==> src/rtl/branch_redirect_unit.sv <==
// Decode-stage branch/jump resolution: combinational redirect into fetch plus the ID/EX
// stage register, with delay-slot / squash tracking and a sticky delay-slot-transfer error.
module branch_redirect_unit #(
  parameter logic [31:0] TEXT_BASE  = 32'h00400000,
  parameter int unsigned DELAY_SLOT = 1
) (
  input  logic        clk,
  input  logic        reset,
  input  logic [31:0] ir,
  input  logic [31:0] pc_plus_4,
  input  logic [31:0] rs_data,
  input  logic [31:0] rt_data,
  output logic [4:0]  rs_addr,
  output logic [4:0]  rt_addr,
  output logic [31:0] branch_pc,
  output logic        pc_src,
  output logic        id_valid,
  output logic [31:0] id_instr,
  output logic [31:0] id_pc,
  output logic        link_we,
  output logic [4:0]  link_addr,
  output logic [31:0] link_data,
  output logic        slot_err
);

  typedef enum logic [1:0] {StNormal, StSlot, StSquash} st_e;

  st_e         st_q, st_d;
  logic        primed_q;
  logic        id_valid_q, id_valid_d;
  logic [31:0] id_instr_q, id_pc_q;
  logic        link_we_q, link_we_d;
  logic [4:0]  link_addr_q, link_addr_d;
  logic [31:0] link_data_q, link_data_d;
  logic        slot_err_q, slot_err_d;

  logic [5:0]  op, fn;
  logic [31:0] iaddr, seq, imm, target;
  logic        is_br, is_j, is_jal, is_jr, is_jalr, is_xfer, taken, cond;

  assign rs_addr = ir[25:21];
  assign rt_addr = ir[20:16];

  always_comb begin
    op      = ir[31:26];
    fn      = ir[5:0];
    iaddr   = pc_plus_4 - 32'd8;
    seq     = pc_plus_4 - 32'd4;
    imm     = {{14{ir[15]}}, ir[15:0], 2'b00};
    is_br   = (op[5:2] == 4'b0001);
    is_jal  = (op == 6'h03);
    is_j    = (op == 6'h02) || is_jal;
    is_jr   = (op == 6'h00) && (fn == 6'h08);
    is_jalr = (op == 6'h00) && (fn == 6'h09);
    is_xfer = is_br || is_j || is_jr || is_jalr;

    cond = 1'b0;
    unique case (op[1:0])
      2'b00: cond = (rs_data == rt_data);
      2'b01: cond = (rs_data != rt_data);
      2'b10: cond = ($signed(rs_data) <= 32'sd0);
      2'b11: cond = ($signed(rs_data) > 32'sd0);
      default: cond = 1'b0;
    endcase
    taken = is_br ? cond : (is_j || is_jr || is_jalr);

    if (is_br) begin
      target = seq + imm;
    end else if (is_j) begin
      target = {seq[31:28], ir[25:0], 2'b00};
    end else if (is_jr || is_jalr) begin
      target = rs_data;
    end else begin
      target = seq;
    end

    branch_pc = target;
    pc_src    = primed_q && (st_q == StNormal) && taken;
  end

  always_comb begin
    st_d = StNormal;
    unique case (st_q)
      StNormal: if (pc_src) st_d = (DELAY_SLOT != 0) ? StSlot : StSquash;
      StSlot:   st_d = StNormal;
      StSquash: st_d = StNormal;
      default:  st_d = StNormal;
    endcase

    slot_err_d  = slot_err_q || ((st_q == StSlot) && is_xfer);
    id_valid_d  = primed_q && (st_q != StSquash);
    link_we_d   = id_valid_d && (is_jal || (is_jalr && (ir[15:11] != 5'd0)));
    link_addr_d = is_jal ? 5'd31 : ir[15:11];
    link_data_d = (DELAY_SLOT != 0) ? pc_plus_4 : seq;
  end

  always_ff @(posedge clk or posedge reset) begin
    if (reset) begin
      st_q        <= StNormal;
      primed_q    <= 1'b0;
      id_valid_q  <= 1'b0;
      id_instr_q  <= 32'd0;
      id_pc_q     <= TEXT_BASE;
      link_we_q   <= 1'b0;
      link_addr_q <= 5'd0;
      link_data_q <= 32'd0;
      slot_err_q  <= 1'b0;
    end else begin
      st_q        <= st_d;
      primed_q    <= 1'b1;
      id_valid_q  <= id_valid_d;
      id_instr_q  <= ir;
      id_pc_q     <= iaddr;
      link_we_q   <= link_we_d;
      link_addr_q <= link_addr_d;
      link_data_q <= link_data_d;
      slot_err_q  <= slot_err_d;
    end
  end

  assign id_valid  = id_valid_q;
  assign id_instr  = id_instr_q;
  assign id_pc     = id_pc_q;
  assign link_we   = link_we_q;
  assign link_addr = link_addr_q;
  assign link_data = link_data_q;
  assign slot_err  = slot_err_q;

endmodule
==> config.mk <==
export PLATFORM = asap7
export DESIGN_NAME = branch_redirect_unit
export DESIGN_NICKNAME = d
export VERILOG_FILES = /design/src/rtl/branch_redirect_unit.sv
export SDC_FILE = /design/constraint.sdc
export NUM_CORES = 1
export LEC_CHECK = 0
export BUFFER_PORTS_ARGS = -buffer_cell BUFx2_ASAP7_75t_R
export CORE_ASPECT_RATIO = 1.5
export CORE_MARGIN = 1
export CORE_UTILIZATION = 45
export CORNER = WC
export CTS_BUF_LIST = BUFx16f_ASAP7_75t_R
export DETAILED_ROUTE_END_ITERATION = 8
export MAX_ROUTING_LAYER = M5
export PLACE_DENSITY = 0.83
export SLEW_MARGIN = 20
export SYNTH_ARGS = -nofsm -noshare
export SYNTH_HDL_FRONTEND = slang
export SYNTH_SLANG_ARGS = --single-unit
==> constraint.sdc <==
# times in ps, capacitances in fF
create_clock -name clk -period 1820 [get_ports clk]
set_input_delay 364 -clock clk [delete_from_list [all_inputs] [get_ports clk]]
set_output_delay 364 -clock clk [all_outputs]
set_load 5 [all_outputs]
# Word-level counts from Yosys, hierarchy flattened
# Index checks and enable logic that the tools add are counted.
[totals] regBits=107 latchBits=0 ramBits=0 rom_bits=0 in_bits=130 word_cells=55 n_memories=0
[op_classes] add_sub_neg=3 mul=0 div=0 magnitude_cmp=2 n_eq_ne=12 n_shift=0 muxes=8 n_bitwise=0 n_reduce_logical=21
[op_table] cell="$mux 32" count=3
[op_table] cell="$add 32x32->32" count=1
[op_table] cell="$eq 32x32->1" count=1
[op_table] cell="$gt 32x1->1 const B" count=1
[op_table] cell="$le 32x1->1 const B" count=1
[op_table] cell="$ne 32x32->1" count=1
[op_table] cell="$sub 32x3->32 const B" count=1
[op_table] cell="$sub 32x4->32 const B" count=1
[op_table] cell="$eq 6x2->1 const B" count=2
[op_table] cell="$eq 6x4->1 const B" count=2
[op_table] cell="$logic_or 1x1->1" count=9
[op_table] cell="$logic_and 1x1->1" count=8
[op_table] cell="$logic_not 6->1" count=1
[op_table] cell="$mux 5" count=1
[op_table] cell="$reduce_bool 5->1" count=1
[op_table] cell="$eq 2x1->1 const B" count=2
[op_table] cell="$eq 2x2->1 const B" count=2
[op_table] cell="$eq 4x1->1 const B" count=1
[op_table] cell="$logic_not 2->1" count=2
[op_table] cell="$pmux 1 s4" count=1
[op_table] cell="$mux 1" count=2
[op_table] cell="$mux 2" count=1
[op_table] cell="$ne 2x2->1 const B" count=1

# Depth between registers and ports, before layout
# Gate-level depths: netlist (run 1).
[logic_depth] word_depth=8 depth_mapped=14 depth_no_buf=12

# Least setup slack after synthesis (run 1)
# No wires, ideal clock.
[synth_timing] path_kind="input to output" start="in pc_plus_4[3]" end="out branch_pc[19]" arrival_time_ps=1003.9 required_ps=1456.0 path_slack_ps=452.1 path_stages=13 cell_sequence="BUFx6f XNOR2x2 FAx1 FAx1 MAJx2 MAJx2 AO221x1 AO21x1 AO22x2 OR2x2 OR3x1 OA211x2 BUFx3"
[synth_via] elab_chain_cells=4
[synth_rtl] item="start: declaration" line_no="10" text="input logic [31:0] pc_plus_4,"
[synth_rtl] item="$sub 32x3->32 (*)" line_no="48" text="seq = pc_plus_4 - 32'd4;"
[synth_rtl] item="branches (longest 2 deep; another with $add 32x32->32)"
[synth_rtl] item="$mux 32 (*)" line_no="67" text="if (is_br) begin"
[synth_rtl] item="end: declaration" line_no="15" text="output logic [31:0] branch_pc,"
# Every way passes the cells marked *.

# Worst setup path after layout (run 1)
[layout_timing] start="in pc_plus_4[3]" end="out branch_pc[26]"
# The elaborated chain is that of the path after synthesis.

==> results of run 1 <==
## through the flow
step | power [mW] | cells | utilization, % | worst slack [ps]
2_1_floorplan | 0.0885 | 1085 | - | 452
3_3_place_gp | 0.102 | 1443 | 53.8 | 339
3_5_place_dp | 0.102 | 1445 | 53.9 | 327
4_1_cts | 0.152 | 1461 | 55.1 | 327
5_1_grt | 0.156 | 1467 | 55.5 | 303
6_report | 0.152 | 1467 | 55.5 | 320
## cells by family (layout without fill, tap and decap cells)
logic type | after synthesis | count (layout) | synth area share, %
AO/OA/AOI/OAI | 235 | 235 | 22.4
flip-flops | 103 | 103 | 30.6
XOR/XNOR | 106 | 106 | 13.4
other | 1 | 104 | 0.0343
AND/OR/NAND/NOR | 298 | 298 | 22.1
buffers and inverters | 226 | 456 | 9.97
adder cells (fa/ha/maj) | 13 | 13 | 1.45
## area by class of cell
cell class,count,area [sq um],share of cell area [%]
flip-flops and latches,103,39.0,25.1
inverters,152,6.71,4.31
clock buffers,9,2.89,1.85
clock inverters,7,0.598,0.384
repair buffers,288,21.9,14.0
well taps,152,4.43,2.85
tie cells,104,4.55,2.92
multi-input cells,652,75.6,48.6
## metal layers
metal | up-vias | track usage [%]
M5 | 0 | 4.58
M2 | 5761 | 21.6
M1 | 3906 | -
M6 | 0 | -
M3 | 769 | 27.7
M4 | 223 | 3.77
M7 | - | -
## critical path: cells and delay by family
family	cells	cell delay, ps
simple gates	3	225
buf+inv	3	167
xor+xnor	3	177
compound gates	4	196
## path summary, 6_finish.rpt
kind                                   start            end  slack [ps]  cells past startpoint
worst max-delay path            pc_plus_4[3]  branch_pc[26]         320                     13
worst min-delay path                primed_q       id_valid          71                      1
worst max register to register       st_q[0]       slot_err        1625                      2
worst min register to register      primed_q       id_valid          71                      1
max in group asynchronous              reset       id_pc[6]        1285                      5
min in group asynchronous              reset  link_data[28]         335                      2
## synth_stat cells (all sizes together), types with 6 or more instances
master / n
AND3: 23
OR3: 50
DFFASRHQN: 103
AO21: 69
NAND2: 29
AND2: 42
NOR3: 6
OAI21: 23
OA31: 12
AO221: 20
AOI211: 6
INV: 152
BUF: 74
AND4: 15
OR4: 44
AOI21: 11
OR5: 14
AO32: 10
MAJ: 11
OR2: 43
OA21: 26
XNOR2: 68
NOR2: 26
AO22: 8
XOR2: 38
OA211: 33
## power by group through the flow
stage	sequential (mW)	combinational [mW]	clock (mW)
2_1_floorplan	0.0462	0.0423	0
3_3_place_gp	0.0460	0.0560	0
3_5_place_dp	0.0461	0.0564	0
4_1_cts	0.0454	0.0566	0.0500
5_1_grt	0.0454	0.0592	0.0518
6_report	0.0453	0.0571	0.0494
## state kept, by name, summed over array words and instances (netlist names)
signal,flops
id_instr,32
link_data,32
id_pc,29
link_addr,5
id_valid,1
link_we,1
primed_q,1
slot_err,1
st_q,1
==> impl_metrics.json, run 1 <==
{
  "p_leak_nw": 1470,
  "grt_pass1_vias": 10000,
  "yosysTopAreaCell": "DFFASRHQNx1",
  "cts_setup_buffers": 0,
  "finClkSkew_ps": 6.31,
  "wl_per_cell_um": 2.43,
  "route.m3.wl_um": 1940,
  "synth_async_sr_flop_share_pct": 100,
  "pwr-share-clk_pct": 32.5,
  "n_fill_cell": 1513,
  "route.vias.total": 10700,
  "clock_path_buffers": 2,
  "yosys_warnings": 1,
  "wirelength_um": 3570,
  "clk_latency_ps": 72,
  "power.net_switching_uw": 53.2,
  "grt_overflow": 0,
  "antenna_cells": 0,
  "fin_crit_ps": 1500,
  "ant_nets": 0,
  "internal_power_uw": 97.2,
  "maxCapViolCount": 0,
  "p_per_area_nw_per_um2": 975,
  "drc": 0,
  "grt_pass1_wl_um": 5280,
  "switching_share_pct": 35.0,
  "cts.clk_slew.worst_paths_ps": 18,
  "p_comb_share_pct": 37.6,
  "portBuffers": 276,
  "fmax_mhz": 667,
  "die_h_um": 22.6,
  "crit_arrival_ps": 1136,
  "whs_ps": 70.8,
  "syn_to_final_growth_pct": 22.2,
  "grt.total_usage_pct": 15.5,
  "dieArea_sq_um": 356,
  "cts_resized": 0,
  "critPathKind": "input pin to primary output",
  "slew_headroom_pct": 21.6,
  "hold_path_class": "register to register",
  "status": "finished, final reports clean",
  "hold_viol": 0,
  "start_kind": "input pin",
  "ys_types": 44,
  "required_ps": 1456,
  "cts.sinks": 103,
  "report.final.slew_viol_count": 0,
  "highest_layer": "M5",
  "setup_violations": 0,
  "post_drt_via_cell_ratio": 7.27,
  "crit_top_cell": "BUFx2",
  "drive_above_1_share_pct": 44.9,
  "drt-initial-drc-count": 237,
  "post-route-period-util_pct": 82.4,
  "start_util_pct": 45.4,
  "postCtsHoldBufs": 0,
  "synth_flop_cell": "DFFASRHQNx1",
  "synth_top_area_share_pct": 30.6,
  "critPathCaptureType": "primary output",
  "wl_m4_um": 347,
  "cts_root_buf": "BUFx16f",
  "tightest_slew_ps": 251,
  "grt_max_degree": 60,
  "ctsHtreeMaxLevel": 3,
  "syn_avg_cell_area_sq_um": 0.130,
  "cts_tree": "built",
  "std_cell_rows": 76,
  "yosysSeqAreaShare_pct": 30.6,
  "critPathMaxFanout": 11,
  "ys_seq_elements": 103,
  "netlist_instances": 982,
  "final_common_cell": "BUFx2",
  "rsz0062_at_grt": "false",
  "core_sq_um": 280,
  "dpl.hpwl_um": 2900,
  "setup_tns_ps": 0,
  "final_area_sq_um": 156,
  "die_x_um": 15.7,
  "cts_made_buffers": 9,
  "syn_area_sq_um": 127,
  "most-common-layout-cells": "BUFx2 (279), INVx1 (150), TIEHIx1 (104), DFFASRHQNx1 (103), AO21x1 (69)",
  "power_frac_seq_pct": 29.8,
  "worst_path_largest_cell_delay_ps": 124,
  "slowest_stage": "OR5x1",
  "place_congestion": 0.664,
  "layout.nets": 1442,
  "post_dp_cell_area_sq_um": 151,
  "dr.pass1.iters": 4,
  "path_cells": "BUFx2 -> OR5x1 -> BUFx2 -> XNOR2x2 -> XOR2x2 -> AND4x1 -> OR4x1 -> AO221x1 -> AO211x2 -> AO21x1 -> XNOR2x2 -> AO21x1 -> BUFx2",
  "ir_drop_uv": 514,
  "wirelength_m2_um": 1050,
  "synth.area.top_cells": "DFFASRHQNx1 (31%), XNOR2x2 (8.2%), INVx1 (5.2%), XOR2x2 (4.8%), AO21x1 (4.7%)",
  "ios": 277
}
Power figures use the tool's default switching activity.
==> run 2: changes to the inputs <==
--- a/config.mk
+++ b/config.mk
@@ -13,7 +13,7 @@
 export CTS_BUF_LIST = BUFx16f_ASAP7_75t_R
 export DETAILED_ROUTE_END_ITERATION = 8
 export MAX_ROUTING_LAYER = M5
-export PLACE_DENSITY = 0.83
+export PLACE_DENSITY = 0.86
 export SLEW_MARGIN = 20
 export SYNTH_ARGS = -nofsm -noshare
 export SYNTH_HDL_FRONTEND = slang
==> constraint.sdc (replaced) <==
# times in ps, capacitances in fF
create_clock -name clk -period 1310 [get_ports clk]
set_input_delay 262 -clock clk [delete_from_list [all_inputs] [get_ports clk]]
set_output_delay 262 -clock clk [all_outputs]
set_load 5 [all_outputs]
==> impl_metrics.json, run 2 (synthesis gave the netlist of run 1 again) <==
{
  "dpl.hpwl_um": 2980,
  "power.net_switching_uw": 75.7,
  "required_ps": 1048,
  "n_fill_cell": 1463,
  "report.final.slew_viol_count": 0,
  "grt_max_degree": 54,
  "wirelength_um": 3640,
  "critPathCaptureType": "primary output",
  "grt.total_usage_pct": 15.9,
  "postCtsHoldBufs": 0,
  "place_congestion": 0.672,
  "syn_to_final_growth_pct": 22.3,
  "cts_tree": "built",
  "cts_resized": 0,
  "p_per_area_nw_per_um2": 1360,
  "regArea_sq_um": 39.0,
  "status": "finished, final reports clean",
  "pwr-share-clk_pct": 33.2,
  "multiInputGateArea_sq_um": 75.6,
  "portBuffers": 276,
  "slew_headroom_pct": 20.0,
  "p_leak_nw": 1450,
  "die_x_um": 15.7,
  "drive_above_1_share_pct": 45.1,
  "clk_latency_ps": 70,
  "most-common-layout-cells": "BUFx2 (289), INVx1 (150), TIEHIx1 (104), DFFASRHQNx1 (103), AO21x1 (69)",
  "ir_drop_uv": 715,
  "ios": 277,
  "dr.pass1.iters": 4,
  "drc": 0,
  "route.vias.total": 10600,
  "core_sq_um": 280,
  "p_comb_share_pct": 37.2,
  "ant_nets": 0,
  "grt_pass1_vias": 10100,
  "post-place-ws_ps": 55.9,
  "maxCapViolCount": 0,
  "ctsHtreeMaxLevel": 3,
  "layout.nets": 1447,
  "final_common_cell": "BUFx2",
  "critPathKind": "input pin to primary output",
  "use_m4_pct": 3.84,
  "cts_setup_buffers": 0,
  "grt_use_m2_pct": 21.8,
  "tightest_slew_ps": 256,
  "fmax_mhz": 795,
  "hold_viol": 0,
  "cts.sinks": 103,
  "internal_power_uw": 135,
  "post_drt_via_cell_ratio": 7.23,
  "crit_arrival_ps": 996,
  "power_frac_seq_pct": 29.6,
  "use_m3_pct": 28.1,
  "setup_violations": 0,
  "finClkSkew_ps": 5.08,
  "wl_per_cell_um": 2.47,
  "drt-initial-drc-count": 299,
  "critPathMaxFanout": 16,
  "hold_path_class": "register to register",
  "fin_crit_ps": 1258,
  "die_h_um": 22.6,
  "clock_path_buffers": 2,
  "whs_ps": 74.6,
  "grt_busiest_layer": "M3",
  "start_kind": "input pin",
  "setup_tns_ps": 0,
  "cts.clk_slew.worst_paths_ps": 18,
  "grt_pass1_wl_um": 5380,
  "cts_root_buf": "BUFx16f",
  "std_cell_rows": 76,
  "antenna_cells": 0,
  "fin_ws_ps": 52.4,
  "grt_overflow": 0,
  "start_util_pct": 45.4,
  "switching_share_pct": 35.6,
  "cts_made_buffers": 9,
  "dieArea_sq_um": 356,
  "post-route-period-util_pct": 96.0,
  "rsz0062_at_grt": "false"
}
-- run 2: changes by cell type in the layout (fill, tap and decap cells not counted), sizes merged --
cell     delta
BUF         +5
INV         -2
CKINVDC     +2
-- run 2: power by group through the flow --
stage / Sequential [mW] / Combinational (mW) / Clock (mW)
after floorplan: 0.0641 / 0.0584 / 0
after global placement: 0.0639 / 0.0778 / 0
after detailed placement: 0.0639 / 0.0784 / 0
after CTS: 0.0629 / 0.0787 / 0.0712
after global routing: 0.0630 / 0.0818 / 0.0737
final: 0.0629 / 0.0790 / 0.0705
-- run 2: worst max-delay path, stage by stage --
cell and delay [ps]:
BUFx2 45, OR5x1 99, BUFx3 64, OR3x1 70
AO21x1 52, XOR2x2 68, AND4x1 49, AO21x1 56
AND3x1 63, OR2x2 38, XNOR2x2 51, AO21x1 30
BUFx2 42
-- run 2: per-layer routing --
layer  wire [um]  up-vias
M1             -     3916
M2          1040     5651
M3          1980      825
M4           357      247
M5           258        0
M6             0        0
M7             0        -
-- run 2: final timing paths --
kind                            endpoint  depth (start not counted)  slack, ps          from
setup / recovery           branch_pc[21]                         13         52  pc_plus_4[3]
hold / removal                  id_valid                          1         75      primed_q
setup reg to reg                 st_q[0]                          2       1119      primed_q
hold reg to reg                 id_valid                          1         75      primed_q
max in group asynchronous      id_pc[22]                          3        820         reset
min in group asynchronous   id_instr[17]                          2        230         reset
-- run 2: layout make-up --
class	instances	area share, %
clock buffers	9	1.85
clock inverters	7	0.692
inverters	152	4.30
multi-input cells	652	48.5
flip-flops and latches	103	25.1
well taps	152	2.84
tie cells	104	2.92
repair buffers	293	13.8
-- run 2: through the flow --
step / area [sq um] / std cells / util (%) / power [mW]
after CTS: 156 / 1470 / 55.5 / 0.213
after floorplan: 132 / 1085 / - / 0.122
final: 156 / 1472 / 55.6 / 0.212
after global placement: 152 / 1454 / 54.1 / 0.142
after detailed placement: 152 / 1454 / 54.1 / 0.142
after global routing: 156 / 1472 / 55.6 / 0.219
==> run 3: changes to the inputs <==
--- a/config.mk
+++ b/config.mk
@@ -12,8 +12,9 @@
 export CORNER = WC
 export CTS_BUF_LIST = BUFx16f_ASAP7_75t_R
 export DETAILED_ROUTE_END_ITERATION = 8
+export HOLD_SLACK_MARGIN = 15.0
 export MAX_ROUTING_LAYER = M5
-export PLACE_DENSITY = 0.86
+export PLACE_DENSITY = 0.74
 export SLEW_MARGIN = 20
 export SYNTH_ARGS = -nofsm -noshare
 export SYNTH_HDL_FRONTEND = slang
==> impl_metrics.json, run 3 (synthesis gave the netlist of run 1 again) <==
{
  "syn_to_final_growth_pct": 21.6,
  "cts.sinks": 103,
  "critPathCaptureType": "primary output",
  "rsz0062_at_grt": "false",
  "path_buf_inv": 4,
  "setup_tns_ps": 0,
  "dieArea_sq_um": 356,
  "fin_cells": 1469,
  "crit_top_cell": "BUFx2",
  "fmax_mhz": 786,
  "grt.total_usage_pct": 15.9,
  "drive_above_1_share_pct": 45.0,
  "final_common_cell": "BUFx2",
  "grt_overflow": 0,
  "start_util_pct": 45.4,
  "dr.pass1.iters": 4,
  "critPathMaxFanout": 15,
  "n_fill_cell": 1611,
  "hold_path_class": "register to register",
  "fin_ws_ps": 37.8,
  "post-route-period-util_pct": 97.1,
  "cts_root_buf": "BUFx16f",
  "worst_path_largest_cell_delay_ps": 96,
  "maxCapViolCount": 0,
  "drc": 0,
  "status": "finished, final reports clean",
  "report.final.slew_viol_count": 0,
  "fin_crit_ps": 1272,
  "cts_resized": 0,
  "critPathTopFamily": "simple AND/OR/NAND/NOR gates",
  "crit_cells": 14,
  "portBuffers": 276,
  "slowest_stage": "OR5x1",
  "slew_headroom_pct": 26.2,
  "place_congestion": 0.625,
  "cts_tree": "built",
  "antenna_cells": 0,
  "hold_viol": 0,
  "clock_path_buffers": 2,
  "required_ps": 1048,
  "post-place-ws_ps": 39.0,
  "ff2ff_path_depth": 2,
  "post_drt_via_cell_ratio": 7.24,
  "crit_arrival_ps": 1010,
  "drt-initial-drc-count": 260,
  "tightest_slew_ps": 236,
  "p_per_area_nw_per_um2": 1350,
  "ios": 277,
  "std_cell_rows": 76,
  "setup_violations": 0,
  "die_x_um": 15.7,
  "most-common-layout-cells": "BUFx2 (290), INVx1 (150), TIEHIx1 (104), DFFASRHQNx1 (103), AO21x1 (69)",
  "core_sq_um": 280,
  "wl_per_cell_um": 2.47,
  "cts_setup_buffers": 0,
  "layout.nets": 1445,
  "finClkSkew_ps": 4.45,
  "wirelength_um": 3630,
  "cts.clk_slew.worst_paths_ps": 18,
  "p_leak_nw": 1440,
  "start_kind": "input pin",
  "ir_drop_uv": 665,
  "clk_latency_ps": 70,
  "whs_path_depth": 1,
  "grt_max_degree": 59,
  "cts_made_buffers": 9,
  "dpl.hpwl_um": 2990,
  "path_cells": "BUFx2 -> OR5x1 -> BUFx2 -> OR4x1 -> BUFx2 -> NOR3x1 -> XNOR2x2 -> OR4x1 -> AND2x2 -> OAI22x1 -> AO31x2 -> XNOR2x2 -> OA21x2 -> BUFx2",
  "route.vias.total": 10600,
  "postCtsHoldBufs": 0,
  "grt_pass1_wl_um": 5380,
  "grt_pass1_vias": 9958,
  "die_h_um": 22.6,
  "ant_nets": 0,
  "dp_cells": 1454,
  "post-route-util_pct": 55.3,
  "critPathKind": "input pin to primary output",
  "ctsHtreeMaxLevel": 3
}
run 3: changes by cell type in the layout (fill, tap and decap cells not counted), sizes merged:
| cell | change |
|---|---|
| CKINVDC | -2 |
| BUF | -2 |
| INV | +1 |
run 3: power by group:
part / internal (mW) / switching [mW] / leakage (nW)
Combinational: 0.0344 / 0.0433 / 1110
Sequential: 0.0615 / 0.00110 / 257
Clock: 0.0383 / 0.0289 / 70.4
run 3: cell type report:
class,count,area [sq um],share of cell area [%]
repair buffers,291,21.3,13.7
flip-flops and latches,103,39.0,25.2
clock inverters,6,0.452,0.292
tie cells,104,4.55,2.94
multi-input cells,652,75.6,48.8
well taps,152,4.43,2.86
inverters,152,6.71,4.33
clock buffers,9,2.89,1.86
run 3: final timing paths:
path | start | end | slack (ps)
setup reg to reg | primed_q | st_q[0] | 1114
min in group asynchronous | reset | id_instr[25] | 226
max in group asynchronous | reset | id_pc[22] | 834
hold / removal | primed_q | id_valid | 72
setup / recovery | pc_plus_4[2] | branch_pc[30] | 38
hold reg to reg | primed_q | id_valid | 72
run 3: layer usage:
| layer | share of wire, % | wire [um] | global-route usage [%] |
|---|---|---|---|
| M7 | 0 | 0 | - |
| M6 | 0 | 0 | - |
| M5 | 5.9 | 215 | 4.54 |
| M4 | 9.4 | 343 | 3.45 |
| M3 | 54 | 1970 | 28.1 |
| M2 | 30 | 1100 | 22.8 |
run 3: per-stage QoR:
step | hold slack, ps | power (mW) | instance area (sq um)
after floorplan | 72.6 | 0.122 | 132
after global placement | 76.6 | 0.142 | 152
after detailed placement | 76.2 | 0.142 | 152
after CTS | 70.4 | 0.210 | 155
after global routing | 78.8 | 0.215 | 155
final | 72.4 | 0.209 | 155
